===== src/rtl/result_writer_pkg.sv =====
// Shared types for the PE result path: writer FSM states and the packed
// 4x8-bit result word layout (r0 in the most significant byte).
package result_writer_pkg;

    typedef enum logic [1:0] {
        IDLE     = 2'd0,
        WAIT_RES = 2'd1,
        WRITE    = 2'd2,
        DONE     = 2'd3
    } rw_state_t;

    localparam int RES_BYTES  = 4;
    localparam int RES_BYTE_W = 8;
    localparam int RES_W      = RES_BYTES * RES_BYTE_W;

    typedef struct packed {
        logic [RES_BYTE_W-1:0] r0;
        logic [RES_BYTE_W-1:0] r1;
        logic [RES_BYTE_W-1:0] r2;
        logic [RES_BYTE_W-1:0] r3;
    } res_word_t;

    // Zero every byte whose sign bit is set; non-negative bytes pass through.
    function automatic logic [RES_W-1:0] relu_word(input logic [RES_W-1:0] w);
        logic [RES_W-1:0] r;
        r = w;
        for (int i = 0; i < RES_BYTES; i++) begin
            if (w[i*RES_BYTE_W + RES_BYTE_W-1])
                r[i*RES_BYTE_W +: RES_BYTE_W] = '0;
        end
        return r;
    endfunction

endpackage


===== src/rtl/out_addr_counter.sv =====
// Per-frame word counter with terminal-count flag; clr wins over en.
module out_addr_counter #(
    parameter int W     = 8,
    parameter int COUNT = 16
) (
    input  logic         clk,
    input  logic         rst,
    input  logic         clr,
    input  logic         en,
    output logic [W-1:0] valOut,
    output logic         last
);

    localparam logic [W-1:0] LAST_VAL = W'(COUNT - 1);

    always_ff @(posedge clk or posedge rst) begin
        if (rst)
            valOut <= '0;
        else if (clr)
            valOut <= '0;
        else if (en)
            valOut <= valOut + W'(1);
    end

    assign last = (valOut == LAST_VAL);

endmodule


===== src/rtl/result_writer.sv =====
// Drains packed PE result words into output memory, one word per
// handshake, at consecutive addresses starting from BASE_ADDR.
module result_writer
    import result_writer_pkg::*;
#(
    parameter int ADDR_W     = 8,
    parameter int BASE_ADDR  = 0,
    parameter int WORD_COUNT = 16,
    parameter int RELU       = 0
) (
    input  logic              clk,
    input  logic              rst,
    input  logic              start,
    input  logic [RES_W-1:0]  resIn,
    input  logic              resValid,
    output logic              resAck,
    output logic              memWe,
    output logic [ADDR_W-1:0] memAddr,
    output logic [RES_W-1:0]  memData,
    input  logic              memReady,
    output logic              busy,
    output logic              done
);

    localparam logic [ADDR_W-1:0] BASE = ADDR_W'(BASE_ADDR);

    rw_state_t         state, state_nxt;
    logic [RES_W-1:0]  dataReg;
    logic [ADDR_W-1:0] wordCnt;
    logic              cntLast;
    logic              cntClr;
    logic              cntEn;

    always_ff @(posedge clk or posedge rst) begin
        if (rst)
            state <= IDLE;
        else
            state <= state_nxt;
    end

    always_ff @(posedge clk or posedge rst) begin
        if (rst)
            dataReg <= '0;
        else if (state == WAIT_RES && resValid)
            dataReg <= (RELU != 0) ? relu_word(resIn) : resIn;
    end

    always_comb begin
        state_nxt = state;
        case (state)
            IDLE:     if (start)    state_nxt = WAIT_RES;
            WAIT_RES: if (resValid) state_nxt = WRITE;
            WRITE:    if (memReady) state_nxt = cntLast ? DONE : WAIT_RES;
            DONE:                   state_nxt = IDLE;
            default:                state_nxt = IDLE;
        endcase
    end

    // Counter holds on the last word; it is cleared by the next start.
    assign cntClr = (state == IDLE) && start;
    assign cntEn  = (state == WRITE) && memReady && !cntLast;

    out_addr_counter #(
        .W     (ADDR_W),
        .COUNT (WORD_COUNT)
    ) u_cnt (
        .clk    (clk),
        .rst    (rst),
        .clr    (cntClr),
        .en     (cntEn),
        .valOut (wordCnt),
        .last   (cntLast)
    );

    always_comb begin
        resAck  = 1'b0;
        memWe   = 1'b0;
        memAddr = '0;
        memData = '0;
        busy    = (state != IDLE);
        done    = (state == DONE);
        if (state == WAIT_RES)
            resAck = resValid;
        if (state == WRITE) begin
            memWe   = 1'b1;
            memAddr = BASE + wordCnt;
            memData = dataReg;
        end
    end

endmodule


===== config.mk =====
export PLATFORM = ihp-sg13g2
export DESIGN_NAME = result_writer
export DESIGN_NICKNAME = d
export VERILOG_FILES = /design/src/rtl/result_writer_pkg.sv /design/src/rtl/out_addr_counter.sv /design/src/rtl/result_writer.sv
export SDC_FILE = /design/constraint.sdc
export NUM_CORES = 1
export LEC_CHECK = 0
export ABC_AREA = 1
export ABC_CLOCK_PERIOD_IN_PS = 1650
export BUFFER_PORTS_ARGS = -buffer_cell sg13g2_buf_2
export CORE_MARGIN = 20
export CORE_UTILIZATION = 45
export DETAILED_ROUTE_END_ITERATION = 6
export PLACE_DENSITY_LB_ADDON = 0.3
export SYNTH_ARGS = -nofsm -noshare
export SYNTH_HDL_FRONTEND = slang
export SYNTH_SLANG_ARGS = --single-unit

===== constraint.sdc =====
create_clock -name clk -period 1.65 [get_ports clk]
set_clock_uncertainty 0.15 [all_clocks]
set_input_delay 0.33 -clock clk [delete_from_list [all_inputs] [get_ports clk]]
set_output_delay 0.33 -clock clk [all_outputs]
set_load 0.05 [all_outputs]

==> metrics.txt, run 1 <==
status=finished clean; number of CTS-inserted buffers=9; Vias/cell=5.04; RSZ-0062 raised after global routing=no; WL final=7.24 mm; Setup crit start kind=flop; combinational power share=0.384; Ys Warns=1; Vias=1647; delay of the slowest critical-path stage=0.20 ns; Max Cap Viol=0; Pre-antenna DRT Iters=4; Sequential Power Share=0.509; # diodes=0; Slew @ Worst Pin=0.216 ns; Die Y=130 um; Switching Fraction=0.321; worst min-delay path category=flop to flop; CP max FO=8; crit-path cells=inv_1, nand2_2, buf_2, buf_1, nor2_1, buf_2; Final Slew Violations=0; Seq/Total Area, Yosys=0.566; Final Hold Vio Count=0; WL Metal2=3.74 mm; area delta synth->final=28.4%; cts repair resizes=0; IO Count=81; Routed Antenna Nets=0; routability congestion estimate=0.572; input/output buffers=80; WL/cell=22.1 um; Internal Power=2.78 mW; core area=7760 um^2; routed wl Metal3=3.44 mm; vias in the first global route=1814; clock sinks=42; compound-gate portion of the synthesized area=0.0673; CTS Hold Bufs=0; area share of and/or/nand/nor cells after synthesis=0.208; Fmax=650 MHz; largest net degree at the start of global routing=9; Worst VDD drop=5.42 mV; CTS tree=done; Max Root-Sink Buffers=2; critical path's slowest cell=dfrbpq_1; Post-CTS Setup Bufs=0; post-synthesis sequential element count=42; Distinct cells, synth=16; GR Util All Layers=0.0602; Reg clk slew, reported paths=0.04 ns; Rows=23; full die area=16900 um^2; xor/xnor share of the synthesized area=0.00399; Worst EP arrival=1.06 ns; clock share of power=0.107; Min Hold Slack=0.136 ns; Initial DRC Count=61; later-pin clock latency in the skew report=0.22 ns; Mapped Nets=254; LEAKAGE=216 nW; CP required=1.17 ns; Fin Setup TNS=0 ns; # setup viols final=0; Root Buffer=buf_4; post-DP HPWL=6.02 mm; Setup crit end kind=output port; initial antenna violation count=0; Final #Nets=360; Initial Util=0.469; share of layout cells above drive strength 1=0.318; NetSw=1.31 mW; mux contribution to synthesized area=0.0948; Synth Instances=217; die width=130 um; htree depth=3; Well Taps=0; critical path class=flop to output port; first-pass GRT wire length=11.3 mm; crit share post-route=0.933; most used cell, CP=buf_2; Tmin final=1.54 ns; DR WL Metal4=58 um; GR Overflow Total=0; pins over their fanout limit=0; synthesized area=3640 um^2; Syn Area/Cell=16.8 um^2; largest family of logic cells by synthesized area=simple AND/OR/NAND/NOR gates; Power Density=876 nW/um^2; drt drc=0; relative slew slack=0.914
-- synthesized netlist by cell type, drive strengths merged --
master  instances  area share
dfrbpq         42        0.57
nor2           42       0.084
inv            27       0.040
a21oi          22       0.055
nor2b          22       0.056
nand2          20       0.047
mux2           19       0.095
buf             9       0.019
o21ai           5       0.012
nand3           4       0.010
nand2b          3      0.0075
nor3            1      0.0045
xnor2           1      0.0040
-- layout by cell type, fill, tap and decap left out, drive strengths merged --
cell type,netlist,routed
a21oi,22,22
buf,9,113
dfrbpq,42,42
inv,27,33
mux2,19,19
nand2,20,20
nand2b,3,3
nand3,4,4
nor2,42,42
nor2b,22,22
nor3,1,1
o21ai,5,5
xnor2,1,1
-- power groups by stage --
| stage | combinational, mW | clock, mW | sequential [mW] |
|---|---|---|---|
| 2_1_floorplan | 1.17 | 0 | 2.07 |
| 3_3_place_gp | 1.55 | 0 | 2.10 |
| 3_5_place_dp | 1.57 | 0 | 2.11 |
| 4_1_cts | 1.58 | 0.453 | 2.09 |
| 5_1_grt | 1.70 | 0.491 | 2.12 |
| 6_report | 1.57 | 0.439 | 2.08 |
-- final cells by class --
type	instances	area (um^2)
Timing Repair Buffer	104	942
Sequential cell	42	2060
Multi-Input combinational cell	139	1360
Fill cell	444	3090
Clock buffer	9	131
Clock inverter	6	32.7
Inverter	27	147
-- sequential cells by signal, indices dropped and copies added, names as in the netlist --
name,flops
dataReg,32
u_cnt.valOut,8
state,2
-- metrics by stage --
stage           util  area (um^2)  worst slack, ns  instances  total power [mW]
6_report       0.602         4670            0.111        327              4.09
5_1_grt        0.602         4670          0.00484        327              4.31
4_1_cts        0.599         4650           0.0370        327              4.12
3_5_place_dp   0.578         4490            0.285        312              3.68
3_3_place_gp   0.578         4490            0.313        312              3.65
2_1_floorplan      -         3640            0.230        217              3.23
-- kinds of logic (layout without fill, tap and decap cells) --
logic type | Yosys count | after routing
AO/OA/AOI/OAI | 27 | 27
XOR/XNOR | 1 | 1
buffers and inverters | 36 | 146
flip-flops | 42 | 42
multiplexers | 19 | 19
AND/OR/NAND/NOR | 92 | 92
-- path summary, 6_finish.rpt --
kind | from | endpoint | slack (ns) | cells after the start
setup / recovery | state[0]$_DFFE_PP0P_ | memData[20] | 0.11 | 6
hold / removal | u_cnt.valOut[3]$_DFFE_PP0P_ | u_cnt.valOut[3]$_DFFE_PP0P_ | 0.14 | 2
setup reg to reg | u_cnt.valOut[0]$_DFFE_PP0P_ | u_cnt.valOut[6]$_DFFE_PP0P_ | 0.28 | 9
hold reg to reg | u_cnt.valOut[3]$_DFFE_PP0P_ | u_cnt.valOut[3]$_DFFE_PP0P_ | 0.14 | 2
max in group asynchronous | rst | dataReg[26]$_DFFE_PP0P_ | 0.72 | 4
min in group asynchronous | rst | dataReg[6]$_DFFE_PP0P_ | 0.31 | 2
-- routing by layer --
metal | part of all wire | track usage
Metal2 | 0.52 | 0.146
Metal3 | 0.48 | 0.100
Metal4 | 0.0080 | 0
Metal5 | 0 | 0
-- critical path: cells and delay by family (launching register included) --
family                 cells  cell delay [ns]
buffers and inverters      4             0.48
DFF                        1             0.20
and+or+nand+nor            2             0.16
No activity file was read; power rests on OpenSTA's default activity.
==> run 2: changes to the inputs <==
==> constraint.sdc (replaced) <==
create_clock -name clk -period 1.65 [get_ports clk]
set_clock_uncertainty 0.15 [all_clocks]
set_input_delay 0.2475 -clock clk [delete_from_list [all_inputs] [get_ports clk]]
set_output_delay 0.2475 -clock clk [all_outputs]
set_load 0.05 [all_outputs]
==> metrics.txt, run 2 (synthesis results as in run 1) <==
status=finished clean (unchanged); Fin Setup TNS=0 ns (unchanged); clock sinks=42 (unchanged); NetSw=1.32 mW (was 1.31 mW); CTS Hold Bufs=0 (unchanged); IO Count=81 (unchanged); Tmin final=1.52 ns (was 1.54 ns); Final Slew Violations=0 (unchanged); crit-path cells=inv_1, nand2_2, buf_2, buf_1, nor2b_1, buf_2 (was inv_1, nand2_2, buf_2, buf_1, nor2_1, buf_2); critical path's slowest cell=dfrbpq_1 (unchanged); Root Buffer=buf_4 (unchanged); Min Hold Slack=0.0426 ns (was 0.136 ns); CP max FO=8 (unchanged); pins over their fanout limit=0 (unchanged); drt drc=0 (unchanged); crit share post-route=0.923 (was 0.933); post-DP HPWL=6.07 mm (was 6.02 mm); Final #Nets=359 (was 360); first-pass GRT wire length=11.4 mm (was 11.3 mm); WL final=7.45 mm (was 7.24 mm); later-pin clock latency in the skew report=0.23 ns (was 0.22 ns); Rows=23 (unchanged); Well Taps=0 (unchanged); number of CTS-inserted buffers=9 (unchanged); Final Hold Vio Count=0 (unchanged); Reg with most FFs=dataReg (unchanged); GR Overflow Total=0 (unchanged); input/output buffers=80 (unchanged); RSZ-0062 raised after global routing=no (unchanged); fin area=4630 um^2 (was 4670 um^2); Pre-antenna DRT Iters=4 (unchanged); Top Registers=dataReg x32, u_cnt.valOut x8, state x2 (unchanged); WL/cell=22.8 um (was 22.1 um); Worst VDD drop=5.27 mV (was 5.42 mV); Post-Place Worst Slack=0.307 ns (was 0.285 ns); Critical path buffers and inverters=4 (unchanged); CP required=1.25 ns (was 1.17 ns); area delta synth->final=27.2% (was 28.4%); Reg clk slew, reported paths=0.04 ns (about the same); delay of the slowest critical-path stage=0.20 ns (about the same); Internal Power=2.77 mW (was 2.78 mW); routability congestion estimate=0.562 (was 0.572); htree depth=3 (unchanged); Initial Util=0.469 (unchanged); Max Root-Sink Buffers=2 (unchanged); largest net degree at the start of global routing=9 (unchanged); most used cell, CP=buf_2 (unchanged); family with the most delay on the worst path=buffers and inverters (unchanged); share of layout cells above drive strength 1=0.310 (was 0.318); core area=7760 um^2 (unchanged); max reg flops=32 (unchanged); relative slew slack=0.903 (was 0.914); Final Util=0.596 (was 0.602); critical path class=flop to output port (unchanged); initial antenna violation count=0 (unchanged); # diodes=0 (unchanged); Setup crit end kind=output port (unchanged); Routed Antenna Nets=0 (unchanged); Vias/cell=5.06 (was 5.04); clock share of power=0.109 (was 0.107); combinational power share=0.383 (was 0.384); Worst R2R Setup Slack=0.32 ns (was 0.28 ns); FF-to-FF path depth=9 (unchanged); vias in the first global route=1781 (was 1814); LEAKAGE=220 nW (was 216 nW); hold path cells=3 (was 2); Power Density=884 nW/um^2 (was 876 nW/um^2); full die area=16900 um^2 (unchanged); CTS tree=done (unchanged); worst min-delay path category=input pin to flop (was flop to flop); Switching Fraction=0.324 (was 0.321); Worst EP arrival=1.13 ns (was 1.06 ns); WP depth=6 (unchanged); Setup crit start kind=flop (unchanged); commonest non-fill, non-tap cell in the layout=buf_2 (unchanged); # setup viols final=0 (unchanged); Initial DRC Count=45 (was 61); GR Util All Layers=0.0622 (was 0.0602); Vias=1649 (was 1647); Max Cap Viol=0 (unchanged); Sequential Power Share=0.508 (was 0.509); most frequent cells in the layout=buf_2, nor2_1, dfrbpq_1 (unchanged); dpl cell area=4460 um^2 (was 4490 um^2); Fmax=656 MHz (was 650 MHz); die width=130 um (unchanged); Final WS setup=0.126 ns (was 0.111 ns); Slew @ Worst Pin=0.244 ns (was 0.216 ns); Die Y=130 um (unchanged)
==> run 2: worst reg2reg max path, stage delays in order, from the launching register on <==
cell      delay (ns)
dfrbpq_1        0.23
nand2_2         0.10
nor3_2          0.18
nand2_2         0.10
nand2_2         0.08
nand2_2         0.08
buf_1           0.14
nand2_1         0.05
nand2_1         0.05
nor2_1          0.06
==> run 2: final timing paths <==
path | start | to
max in group asynchronous | rst | dataReg[27]$_DFFE_PP0P_
worst min register to register | u_cnt.valOut[3]$_DFFE_PP0P_ | u_cnt.valOut[3]$_DFFE_PP0P_
worst max-delay path | state[0]$_DFFE_PP0P_ | memData[5]
worst max register to register | u_cnt.valOut[0]$_DFFE_PP0P_ | u_cnt.valOut[6]$_DFFE_PP0P_
min in group asynchronous | rst | dataReg[6]$_DFFE_PP0P_
worst min-delay path | resIn[17] | dataReg[17]$_DFFE_PP0P_
==> run 2: power groups by stage <==
stage                     clock [mW]  sequential, mW  combinational, mW
after floorplan                    0            2.07               1.17
after global placement             0            2.10               1.55
after detailed placement           0            2.10               1.58
after CTS                      0.456            2.09               1.58
after global routing           0.499            2.11               1.69
final                          0.447            2.08               1.57
==> run 2: layout make-up <==
| type | instances | area, um^2 |
|---|---|---|
| timing repair buffer | 103 | 898 |
| clock inverter | 6 | 32.7 |
| multi-input combinational | 139 | 1360 |
| sequential | 42 | 2060 |
| inverter | 27 | 147 |
| clock buffer | 9 | 131 |
| fill | 436 | 3130 |
==> run 2: what timing repair did <==
item / in CTS / in global routing
setup buffers: 0 / 0
gates resized for setup: 0 / 3
endpoints found under the setup margin: 0 / 16
endpoints found under the hold margin: 0 / 0
==> run 2: metrics by stage <==
step | power [mW] | instances
6_report | 4.09 | 326
5_1_grt | 4.30 | 326
4_1_cts | 4.12 | 326
3_5_place_dp | 3.68 | 311
3_3_place_gp | 3.65 | 311
2_1_floorplan | 3.23 | 217
==> run 2: routing by layer <==
| metal | routed length [um] | part of all wire | track usage |
|---|---|---|---|
| Metal2 | 4000 | 0.54 | 0.156 |
| Metal3 | 3390 | 0.45 | 0.100 |
| Metal5 | 0 | 0 | 0 |
| Metal4 | 59 | 0.0079 | 0 |
